`src/rtl/sevseg_pkg.sv`:
```
// sevseg_pkg: shared constants and types for the multiplexed seven-segment driver.
// Glyphs are listed in segment order a..g with a lit segment as 1; the
// drivers invert them for the common-anode, active-low segment pins.
package sevseg_pkg;

    // All segments dark on an active-low segment bus.
    localparam logic [0:6] SEG_OFF = 7'b1111111;

    // Hex glyphs 0..F, index = nibble value, bit [0] of each entry is segment a.
    localparam logic [0:6] HEX_GLYPH [16] = '{
        7'b1111110,  // 0
        7'b0110000,  // 1
        7'b1101101,  // 2
        7'b1111001,  // 3
        7'b0110011,  // 4
        7'b1011011,  // 5
        7'b1011111,  // 6
        7'b1110000,  // 7
        7'b1111111,  // 8
        7'b1110011,  // 9
        7'b1110111,  // A
        7'b0011111,  // b
        7'b1001110,  // C
        7'b0111101,  // d
        7'b1001111,  // E
        7'b1000111   // F
    };

    // Scan FSM: a digit is lit in SHOW, then one dark GAP cycle follows.
    typedef enum logic {
        SHOW = 1'b0,
        GAP  = 1'b1
    } scan_state_t;

endpackage

```
`src/rtl/sevseg_scan_driver_hex7_decode.sv`:
```
// hex7_decode: combinational nibble to active-low segment lookup.
module hex7_decode
    import sevseg_pkg::*;
(
    input  logic [3:0] nibble,
    output logic [0:6] seg
);

    assign seg = ~HEX_GLYPH[nibble];

endmodule

```
`src/rtl/sevseg_scan_driver.sv`:
```
// sevseg_scan_driver: time-multiplexed N-digit hex display driver.
// Latches VALUE/BLANK on LOAD, scans one digit at a time with a one-cycle
// dark gap between digits, and registers the segment and anode outputs.
// Optional build macro: SEVSEG_LZ_SUPPRESS_EN enables leading-zero blanking.
module sevseg_scan_driver
    import sevseg_pkg::*;
#(
    parameter int NUM_DIGITS  = 4,
    parameter int REFRESH_DIV = 50000
) (
    input  logic                    CLK,
    input  logic                    RST,
    input  logic                    LOAD,
    input  logic [4*NUM_DIGITS-1:0] VALUE,
    input  logic [NUM_DIGITS-1:0]   BLANK,
    output logic [0:6]              SEV,
    output logic [NUM_DIGITS-1:0]   AN
);

    localparam int IDX_W = (NUM_DIGITS > 1) ? $clog2(NUM_DIGITS) : 1;
    localparam int PRE_W = (REFRESH_DIV > 1) ? $clog2(REFRESH_DIV) : 1;
    localparam logic [IDX_W-1:0] IDX_LAST = IDX_W'(NUM_DIGITS - 1);
    localparam logic [PRE_W-1:0] PRE_LAST = PRE_W'(REFRESH_DIV - 1);

    logic [4*NUM_DIGITS-1:0] val_q;
    logic [NUM_DIGITS-1:0]   blank_q;
    logic [NUM_DIGITS-1:0]   lz_mask;
    logic [PRE_W-1:0]        presc;
    logic [IDX_W-1:0]        idx;
    scan_state_t             state;

    logic [3:0]              cur_nibble;
    logic [0:6]              cur_seg;
    logic                    digit_dark;
    logic [NUM_DIGITS-1:0]   an_sel;

    // Shadow registers: the display only ever reads these, never VALUE directly.
    // NOTE: sequential state uses non-blocking assignments so every register
    // samples pre-edge values regardless of block ordering.
    always_ff @(posedge CLK or posedge RST) begin
        if (RST) begin
            val_q   <= '0;
            blank_q <= '0;
        end else if (LOAD) begin
            val_q   <= VALUE;
            blank_q <= BLANK;
        end
    end

`ifdef SEVSEG_LZ_SUPPRESS_EN
    logic seen_nonzero;

    // Flag every digit above the most significant nonzero nibble; digit 0 is never flagged.
    // NOTE: every variable gets a default at the top of always_comb so no
    // path leaves it unassigned and no latch is inferred.
    always_comb begin
        seen_nonzero = 1'b0;
        lz_mask      = '0;
        for (int k = NUM_DIGITS - 1; k >= 1; k--) begin
            if (val_q[4*k +: 4] != 4'h0) begin
                seen_nonzero = 1'b1;
            end
            lz_mask[k] = ~seen_nonzero;
        end
    end
`else
    assign lz_mask = '0;
`endif

    assign cur_nibble = val_q[4*int'(idx) +: 4];
    assign digit_dark = blank_q[idx] | lz_mask[idx];
    assign an_sel     = ~(NUM_DIGITS'(1) << idx);

    hex7_decode u_hex7_decode (
        .nibble (cur_nibble),
        .seg    (cur_seg)
    );

    // Scan FSM with prescaler, digit index and registered SEV/AN outputs.
    always_ff @(posedge CLK or posedge RST) begin
        if (RST) begin
            state <= SHOW;
            presc <= '0;
            idx   <= '0;
            SEV   <= SEG_OFF;
            AN    <= '1;
        end else begin
            case (state)
                SHOW: begin
                    AN  <= an_sel;
                    SEV <= digit_dark ? SEG_OFF : cur_seg;
                    if (presc == PRE_LAST) begin
                        state <= GAP;
                        presc <= '0;
                    end else begin
                        presc <= presc + PRE_W'(1);
                    end
                end
                GAP: begin
                    AN    <= '1;
                    SEV   <= SEG_OFF;
                    state <= SHOW;
                    idx   <= (idx == IDX_LAST) ? '0 : idx + IDX_W'(1);
                end
                default: begin
                    state <= SHOW;
                    AN    <= '1;
                    SEV   <= SEG_OFF;
                end
            endcase
        end
    end

endmodule

```
`config.mk`:
```
export PLATFORM = ihp-sg13g2
export DESIGN_NAME = sevseg_scan_driver
export DESIGN_NICKNAME = d
export VERILOG_FILES = /design/src/rtl/sevseg_pkg.sv /design/src/rtl/sevseg_scan_driver_hex7_decode.sv /design/src/rtl/sevseg_scan_driver.sv
export SDC_FILE = /design/constraint.sdc
export NUM_CORES = 1
export LEC_CHECK = 0
export ABC_AREA = 1
export ABC_CLOCK_PERIOD_IN_PS = 1400
export BUFFER_PORTS_ARGS = -buffer_cell sg13g2_buf_2
export CAP_MARGIN = 15
export CORE_ASPECT_RATIO = 0.6
export CORE_MARGIN = 20
export CORE_UTILIZATION = 40
export CTS_CLUSTER_DIAMETER = 120
export DETAILED_ROUTE_END_ITERATION = 8
export PLACE_DENSITY_LB_ADDON = 0.08
export SLEW_MARGIN = 30
export SYNTH_ARGS = -nofsm -noshare
export SYNTH_HDL_FRONTEND = slang
export SYNTH_SLANG_ARGS = --single-unit
```
`constraint.sdc`:
```
create_clock -name CLK -period 1.4 [get_ports CLK]
set_input_delay 0.28 -clock CLK [delete_from_list [all_inputs] [get_ports CLK]]
set_output_delay 0.28 -clock CLK [all_outputs]
set_load 0.05 [all_outputs]
```
==> results of run 1 <==
==> per-layer routing <==
metal   vias to the layer above  part of all wire (%)
Metal1                     1076                     -
Metal2                      841                    44
Metal3                        6                    56
Metal4                        0                  0.56
Metal5                        -                     0
==> kinds of logic (layout without fill, tap and decap cells) <==
group                  Yosys count  after routing
XOR/XNOR                         8              8
multiplexers                     3              3
flip-flops                      50             50
buffers and inverters           55            116
AND/OR/NAND/NOR                156            156
AO/OA/AOI/OAI                   29             29
==> final cells by class <==
type                    instances  share of cell area (%)
repair buffers                 52                    8.71
clock buffers                   9                    2.58
clock inverters                 6                   0.645
inverters                      49                    5.49
multi-input cells             196                    34.2
flip-flops and latches         50                    48.4
==> layout by cell type (no fill, tap or decap) <==
master	instances
a21oi_1	8
and3_1	2
buf_1	17
buf_2	35
buf_4	9
dfrbpq_1	50
inv_1	51
inv_2	3
inv_4	1
mux2_1	3
nand2_1	70
nand2_2	11
nand2b_2	1
nand3_1	9
nand3b_1	1
nand4_1	2
nor2_1	39
nor2_2	9
nor2b_1	6
nor2b_2	1
nor3_1	1
nor3_2	2
nor4_1	2
o21ai_1	21
xnor2_1	5
xor2_1	3
==> how the worst min path moves through the flow <==
stage	from	to	slack (ps)
after CTS	VALUE[5]	val_q[5]	190
after floorplan	presc[3]	presc[3]	270
final	VALUE[5]	val_q[5]	200
after global placement	presc[3]	presc[3]	280
after global routing	VALUE[2]	val_q[2]	180
after detailed placement	presc[3]	presc[3]	280
==> where the power goes <==
part	internal, W	switching (W)
clock	0.000250	0.000312
combinational	0.0000863	0.000165
sequential	0.00199	0.0000193
total	0.00233	0.000496
==> per-stage QoR <==
| step | util (%) | instances | setup WS, ps | total power, W |
|---|---|---|---|---|
| finish | 46.6 | 362 | 200 | 0.00282 |
| floorplan | - | 301 | 37.6 | 0.00220 |
| CTS | 46.6 | 362 | 181 | 0.00285 |
| detailed placement | 45.1 | 347 | 200 | 0.00229 |
| global route | 46.6 | 362 | 62.7 | 0.00293 |
| global placement | 45.1 | 347 | 203 | 0.00229 |
==> worst max-delay path: stages, from the launching register on <==
cell and delay (ps):
dfrbpq_1 290, buf_1 160, nand3_1 160, nand2_1 90, nor2_2 80, nor2_1 70
nand2_1 100, nand2_1 50, nor2_1 40, nor2_1 50
==> registers in the layout (all words and copies together), names as in the netlist <==
signal   cells
blank_q      4
AN           4
state        1
SEV          7
presc       16
val_q       16
idx          2
==> flow_metrics.tcl, run 1 <==
set metrics [dict create \
    status "completed" \
    maxSlewHeadroom_pct 88.1 \
    row_count 21 \
    synth_cells 301 \
    startpoint "idx[0]" \
    avgSynthCellArea_sq_um 15.1 \
    taps 0 \
    r2r_slack_ps 200 \
    clock_path_buffers 2 \
    whs_ps 204 \
    track_usage_pct 5.11 \
    fp.dieH_um 122 \
    wl_per_cell_um 21.0 \
    place_hpwl_um 6060 \
    min_path_type "in2reg" \
    drv_slew 0 \
    drt-initial-drc-count 36 \
    ys_top_cells_by_area "dfrbpq_1 54%, nand2_1 11%, nor2_1 6.2%" \
    post_cts_resized 0 \
    drv_fanout 0 \
    firstDrtPassIters 4 \
    clkTransAtPathRegs_ps 50 \
    synth_top_flop_cell "dfrbpq_1" \
    r2r_cells 9 \
    start_kind "register" \
    powerDensity_nw_per_um2 558 \
    critPathKind "reg2reg" \
    cp.arrival_ps 1320 \
    min_period_ps 1200 \
    clock_skew_ps 4.22 \
    cap_viol_max_count 0 \
    placed_area_sq_um 4900 \
    ys_types 25 \
    min_period_over_period_pct 85.7 \
    yosysTopAreaCellShare_pct 54.0 \
    yosys.area.top_type "dfrbpq_1" \
    clk_latency_ps 240 \
    routed_wl_um 7620 \
    yosysSeqAreaShare_pct 54.0 \
    setup_viol 0 \
    numCtsBuffers 9 \
    synth-seq-cells 50 \
    tritoncts "done" \
    seq_area_sq_um 2450 \
    area_growth_pct 11.6 \
    clock_sinks 50 \
    ant_nets 0 \
    worstPathMaxFanout 6 \
    wirelength_metal2_um 3330 \
    cts-root-buf "buf_4" \
    grt_pass1_wl_um 12600 \
    synth.area.mux_share_pct 1.20 \
    cts_setup_buffers 0 \
    htreeDepth 3 \
    synth.most_common_cell "nand2_1" \
    final_nets 381 \
    place.gp.congestion 0.496 \
    die_x_um 177 \
    drive_gt1_share_pct 19.9 \
    peakVddDrop_mv 10.9 \
    rsz0062_at_grt "false" \
    final_area_sq_um 5060 \
    grt_start_max_net_pins 9 \
    start_util_pct 41.7 \
    dieArea_sq_um 21700 \
    holdBufCountCts 0 \
    synth-compound-area-share_pct 5.80 \
    core_sq_um 10900 \
    num_vias 1923 \
    antenna_found_initial 0 \
    syn_nets 324 \
    metal4_length_um 43 \
    routed-wl-metal3_um 4240 \
    grt_pass1_vias 2161 \
    fillers 685 \
    use_metal4_pct 0 \
    drc_errors 0 \
    grt.busiest_layer "Metal3" \
    grt.overflow.total 0 \
    use_metal3_pct 10.2 \
    worst_pin_slew_ps 298 \
    hold_violations 0 \
    synthXorXnorAreaFrac_pct 2.56 \
    post_drt_via_cell_ratio 5.31 \
    synth-simple-area-share_pct 28.6 \
    io_pins 34 \
    max_freq_mhz 833 \
    use_metal2_pct 10.1 \
    leakagePower_nw 378 \
    reg2reg_to "SEV[5]" \
    synth_common_cells "70 x nand2_1, 50 x dfrbpq_1, 45 x inv_1" \
    end_kind "register" \
    min_path_cells 3 \
    critPathCapture "SEV[5]" \
    multi_input_area_sq_um 1730 \
    synthesis.area_sq_um 4530 \
    synth_comb_area_leader "simple AND/OR/NAND/NOR gates" \
    antenna_cells 0 \
    fin_tns_setup_ps 0 \
    yosysWarnings 1 \
    worstPathRequired_ps 1520 \
    reg2reg_from "idx[0]" \
    numPortBuffers 33 \
]
No activity file was read; power rests on OpenSTA's default activity.
==> run 2, diff against run 1 <==
--- a/config.mk
+++ b/config.mk
@@ -11,7 +11,7 @@
 export CAP_MARGIN = 15
 export CORE_ASPECT_RATIO = 0.6
 export CORE_MARGIN = 20
-export CORE_UTILIZATION = 40
+export CORE_UTILIZATION = 50
 export CTS_CLUSTER_DIAMETER = 120
 export DETAILED_ROUTE_END_ITERATION = 8
 export PLACE_DENSITY_LB_ADDON = 0.08
==> flow_metrics.tcl, run 2 (synthesis gave the netlist of run 1 again) <==
set metrics [dict create \
    status "completed" \
    setup_viol 0 \
    critPathSlowestCell "dfrbpq_1" \
    place_hpwl_um 5850 \
    start_util_pct 54.4 \
    holdBufCountCts 0 \
    fillers 453 \
    tritoncts "done" \
    clkTransAtPathRegs_ps 50 \
    worst_pin_slew_ps 304 \
    track_usage_pct 5.88 \
    cp_top_family "simple AND/OR/NAND/NOR gates" \
    ant_nets 0 \
    crit_buf_inv 2 \
    min_period_over_period_pct 83.4 \
    switchingPower_w 0.000501 \
    grt_pass1_vias 2055 \
    die_x_um 163 \
    crit_chain "buf_1, nand2_2, nor2_1, nor2_1, nand2_2, inv_2, a21oi_1, nand2_1, nor2b_1" \
    layout_setup_ws_ps 233 \
    drive_gt1_share_pct 20.4 \
    cp.arrival_ps 1290 \
    routed_wl_um 7230 \
    antenna_found_initial 0 \
    drv_fanout 0 \
    min_period_ps 1170 \
    reg_top3 "presc x16, val_q x16, SEV x7" \
    final_nets 381 \
    wl_per_cell_um 20.0 \
    final_cells 362 \
    min_path_type "in2reg" \
    io_pins 34 \
    use_metal4_pct 0 \
    cts-root-buf "buf_4" \
    cp_slowest_stage_delay_ps 300 \
    worstPathMaxFanout 8 \
    hold_violations 0 \
    fin_tns_setup_ps 0 \
    place_worst_setup_slack_ps 252 \
    use_metal3_pct 11.9 \
    grt_pass1_wl_um 12000 \
    row_count 18 \
    cap_viol_max_count 0 \
    critPathKind "reg2reg" \
    drv_slew 0 \
    switching_share_pct 17.7 \
    p_clk_share_pct 19.9 \
    powerDensity_nw_per_um2 557 \
    end_kind "register" \
    dieArea_sq_um 18500 \
    worstPathRequired_ps 1520 \
    clock_skew_ps 7.75 \
    drc_errors 0 \
    p_int_w 0.00233 \
    p_seq_share_pct 71.1 \
    final_common_cell "nand2_1" \
    cts_setup_buffers 0 \
    place_inst 347 \
    clock_path_buffers 2 \
    post_drt_via_cell_ratio 5.36 \
    comb_power_share_pct 9.0 \
    final_core_util_pct 61.0 \
    clock_sinks 50 \
    numPortBuffers 33 \
    use_metal2_pct 11.5 \
    grt.overflow.total 0 \
    max_freq_mhz 857 \
    clk_latency_ps 240 \
    taps 0 \
    grt.busiest_layer "Metal3" \
    num_vias 1941 \
    start_kind "register" \
    drt-initial-drc-count 61 \
    rsz0062_at_grt "false" \
    place.gp.congestion 0.516 \
    seq_area_sq_um 2450 \
    htreeDepth 3 \
    post_cts_resized 0 \
    core_sq_um 8330 \
    leakagePower_nw 225 \
    multi_input_area_sq_um 1730 \
    most-common-layout-cells "70 x nand2_1, 51 x inv_1, 50 x dfrbpq_1, 39 x nor2_1, 35 x buf_2" \
    maxSlewHeadroom_pct 87.9 \
    peakVddDrop_mv 5.76 \
    grt_start_max_net_pins 9 \
    antenna_cells 0 \
    numCtsBuffers 9 \
    firstDrtPassIters 4 \
    area_growth_pct 12.2 \
    fp.dieH_um 114 \
]
-- run 2: cell type report --
class	count	share of cell area, %
Clock inverter	6	0.642
Multi-Input combinational cell	196	34.0
Clock buffer	9	2.57
Sequential cell	50	48.2
Inverter	49	5.46
Timing Repair Buffer	52	9.14
-- run 2: final timing paths --
kind / to / from / slack (ps) / cells after the start
worst max-delay path: SEV[2] / idx[0] / 230 / 9
worst min-delay path: val_q[15] / VALUE[15] / 200 / 3
worst max register to register: SEV[2] / idx[0] / 230 / 9
worst min register to register: presc[3] / presc[3] / 290 / 1
max in group asynchronous: presc[4] / RST / 700 / 4
min in group asynchronous: val_q[8] / RST / 360 / 2
-- run 2: stage by stage --
| stage | total power (W) | instance area (sq um) | hold slack, ps |
|---|---|---|---|
| floorplan | 0.00220 | 4530 | 265 |
| global placement | 0.00229 | 4920 | 281 |
| detailed placement | 0.00229 | 4920 | 283 |
| CTS | 0.00285 | 5080 | 188 |
| global route | 0.00294 | 5080 | 175 |
| finish | 0.00283 | 5080 | 203 |
-- run 2: tightest hold or removal path: cells and delay by family --
kind / cells / cell delay, ps
AO/OA/AOI/OAI: 1 / 40
AND/OR/NAND/NOR: 1 / 30
buffers and inverters: 1 / 60
-- run 2: per-layer routing --
layer | share of wire (%) | wire length, um | vias to the layer above
Metal5 | 0 | 0 | -
Metal4 | 0.61 | 44 | 0
Metal3 | 57 | 4150 | 12
Metal2 | 42 | 3030 | 854
Metal1 | - | - | 1075
-- run 2: power by group through the flow --
stage | sequential, W | combinational [W] | clock [W]
global route | 0.00202 | 0.000286 | 0.000637
global placement | 0.00204 | 0.000254 | 0
CTS | 0.00201 | 0.000257 | 0.000584
detailed placement | 0.00204 | 0.000256 | 0
finish | 0.00201 | 0.000254 | 0.000565
floorplan | 0.00203 | 0.000171 | 0
==> run 3, diff against run 2 <==
--- a/config.mk
+++ b/config.mk
@@ -6,7 +6,7 @@
 export NUM_CORES = 1
 export LEC_CHECK = 0
 export ABC_AREA = 1
-export ABC_CLOCK_PERIOD_IN_PS = 1400
+export ABC_CLOCK_PERIOD_IN_PS = 1120
 export BUFFER_PORTS_ARGS = -buffer_cell sg13g2_buf_2
 export CAP_MARGIN = 15
 export CORE_ASPECT_RATIO = 0.6
==> constraint.sdc (replaced) <==
create_clock -name CLK -period 1.12 [get_ports CLK]
set_input_delay 0.224 -clock CLK [delete_from_list [all_inputs] [get_ports CLK]]
set_output_delay 0.224 -clock CLK [all_outputs]
set_load 0.05 [all_outputs]
==> flow_metrics.tcl, run 3 (synthesis gave the netlist of run 1 again) <==
set metrics [dict create \
    status "completed" \
    multi_input_area_sq_um 1770 \
    cap_viol_max_count 0 \
    wl_per_cell_um 19.8 \
    numCtsBuffers 9 \
    crit_buf_inv 2 \
    holdBufCountCts 0 \
    place.gp.congestion 0.516 \
    firstDrtPassIters 4 \
    track_usage_pct 5.93 \
    grt_start_max_net_pins 9 \
    antenna_cells 0 \
    use_metal2_pct 12.5 \
    grt_pass1_vias 2063 \
    start_util_pct 54.4 \
    hold_violations 0 \
    critPathKind "reg2reg" \
    grt_pass1_wl_um 12200 \
    post_drt_via_cell_ratio 5.27 \
    routed_wl_um 7520 \
    io_pins 34 \
    clock_path_buffers 2 \
    cp.arrival_ps 1170 \
    placed_area_sq_um 4980 \
    min_period_ps 1040 \
    clkTransAtPathRegs_ps 50 \
    fillers 451 \
    setup_viol 0 \
    max_freq_mhz 957 \
    numPortBuffers 33 \
    reg_top3 "presc x16, val_q x16, SEV x7" \
    worst_pin_slew_ps 207 \
    cp_top_family "simple AND/OR/NAND/NOR gates" \
    min_path_type "in2reg" \
    drt-initial-drc-count 75 \
    drv_slew 0 \
    place_hpwl_um 5910 \
    clock_skew_ps 4.43 \
    fp.dieH_um 114 \
    worstPathRequired_ps 1250 \
    num_vias 1998 \
    grt.busiest_layer "Metal2" \
    dieArea_sq_um 18500 \
    most-common-layout-cells "66 x nand2_1, 50 x inv_1, 46 x dfrbpq_1, 36 x nor2_1, 36 x buf_2" \
    worstPathMaxFanout 6 \
    final_nets 398 \
    die_x_um 163 \
    totalPowerFinal_w 0.00355 \
    drv_fanout 0 \
    area_growth_pct 16.5 \
    seq_area_sq_um 2460 \
    clock_sinks 50 \
    maxSlewHeadroom_pct 91.7 \
    cts-root-buf "buf_4" \
    rsz0062_at_grt "true" \
    critPathSlowestCell "dfrbpq_2" \
    r2r_cells 9 \
    crit_chain "buf_1, nand2_2, nor2_1, nor2_1, nand2_2, inv_2, a21oi_1, nand2_1, nor2b_1" \
    use_metal4_pct 0.0255 \
    end_kind "register" \
    tritoncts "done" \
    fin_tns_setup_ps 0 \
    drive_gt1_share_pct 23.5 \
    layout_setup_ws_ps 75.6 \
    min_period_over_period_pct 93.3 \
    ant_nets 0 \
    grt.overflow.total 0 \
    drc_errors 0 \
    peakVddDrop_mv 11.4 \
    min_path_cells 3 \
    powerDensity_nw_per_um2 672 \
    antenna_found_initial 0 \
    row_count 18 \
    cp_slowest_stage_delay_ps 220 \
    taps 0 \
    crit_cells 9 \
    final_common_cell "nand2_1" \
    whs_ps 143 \
    place_worst_setup_slack_ps -29.9 \
    start_kind "register" \
    clk_latency_ps 240 \
    use_metal3_pct 11.3 \
    htreeDepth 3 \
    final_area_sq_um 5280 \
    leakagePower_nw 213 \
    core_sq_um 8330 \
]
run 3: cell types whose count changed in the layout (fill, tap and decap cells not counted):
cell      before  now
nor4_1         2    1
buf_1         15   30
nor2_2         9   12
dfrbpq_2       0    4
inv_1         51   50
inv_2          3    4
nor4_2         0    1
nand2_1       70   66
buf_2         35   36
nor2_1        39   36
buf_4         10    9
buf_8          1    3
dfrbpq_1      50   46
nand2_2       11   15
run 3: worst paths after layout:
path	endpoint	slack, ps	from
worst max-delay path	SEV[2]	80	idx[0]
worst min-delay path	val_q[10]	140	VALUE[10]
worst max register to register	SEV[2]	80	idx[0]
worst min register to register	presc[3]	280	presc[3]
max in group asynchronous	val_q[0]	550	RST
min in group asynchronous	presc[13]	250	RST
run 3: layout make-up:
type                    count  area share [%]
multi-input cells         196            33.4
repair buffers             69            11.6
flip-flops and latches     50            46.5
clock inverters             6           0.619
clock buffers               9            2.47
inverters                  49            5.29
run 3: where the power goes:
part	switching, W	total (W)	internal (W)
clock	0.000386	0.000698	0.000312
combinational	0.000215	0.000333	0.000118
sequential	0.0000249	0.00251	0.00249
total	0.000626	0.00355	0.00292
run 3: tightest hold or removal path, cell delays in order:
cell	delay (ps)
buf_2	60
nand2_1	30
o21ai_1	40
run 3: per-stage QoR:
stage / utilization, % / instances
2_1_floorplan: - / 301
3_3_place_gp: 59.7 / 351
3_5_place_dp: 59.7 / 351
4_1_cts: 61.7 / 366
5_1_grt: 63.4 / 379
6_report: 63.4 / 379
run 3: routing by layer:
layer	part of all wire (%)	routed length [um]
Metal5	0	0
Metal4	1.5	109
Metal3	53	3970
Metal2	46	3430
run 3: timing repair:
item	CTS	global route
pin swaps	0	5
resized for setup	2	12
endpoints found under the hold margin	0	0
setup endpoints to repair	5	8
setup buffers	0	13
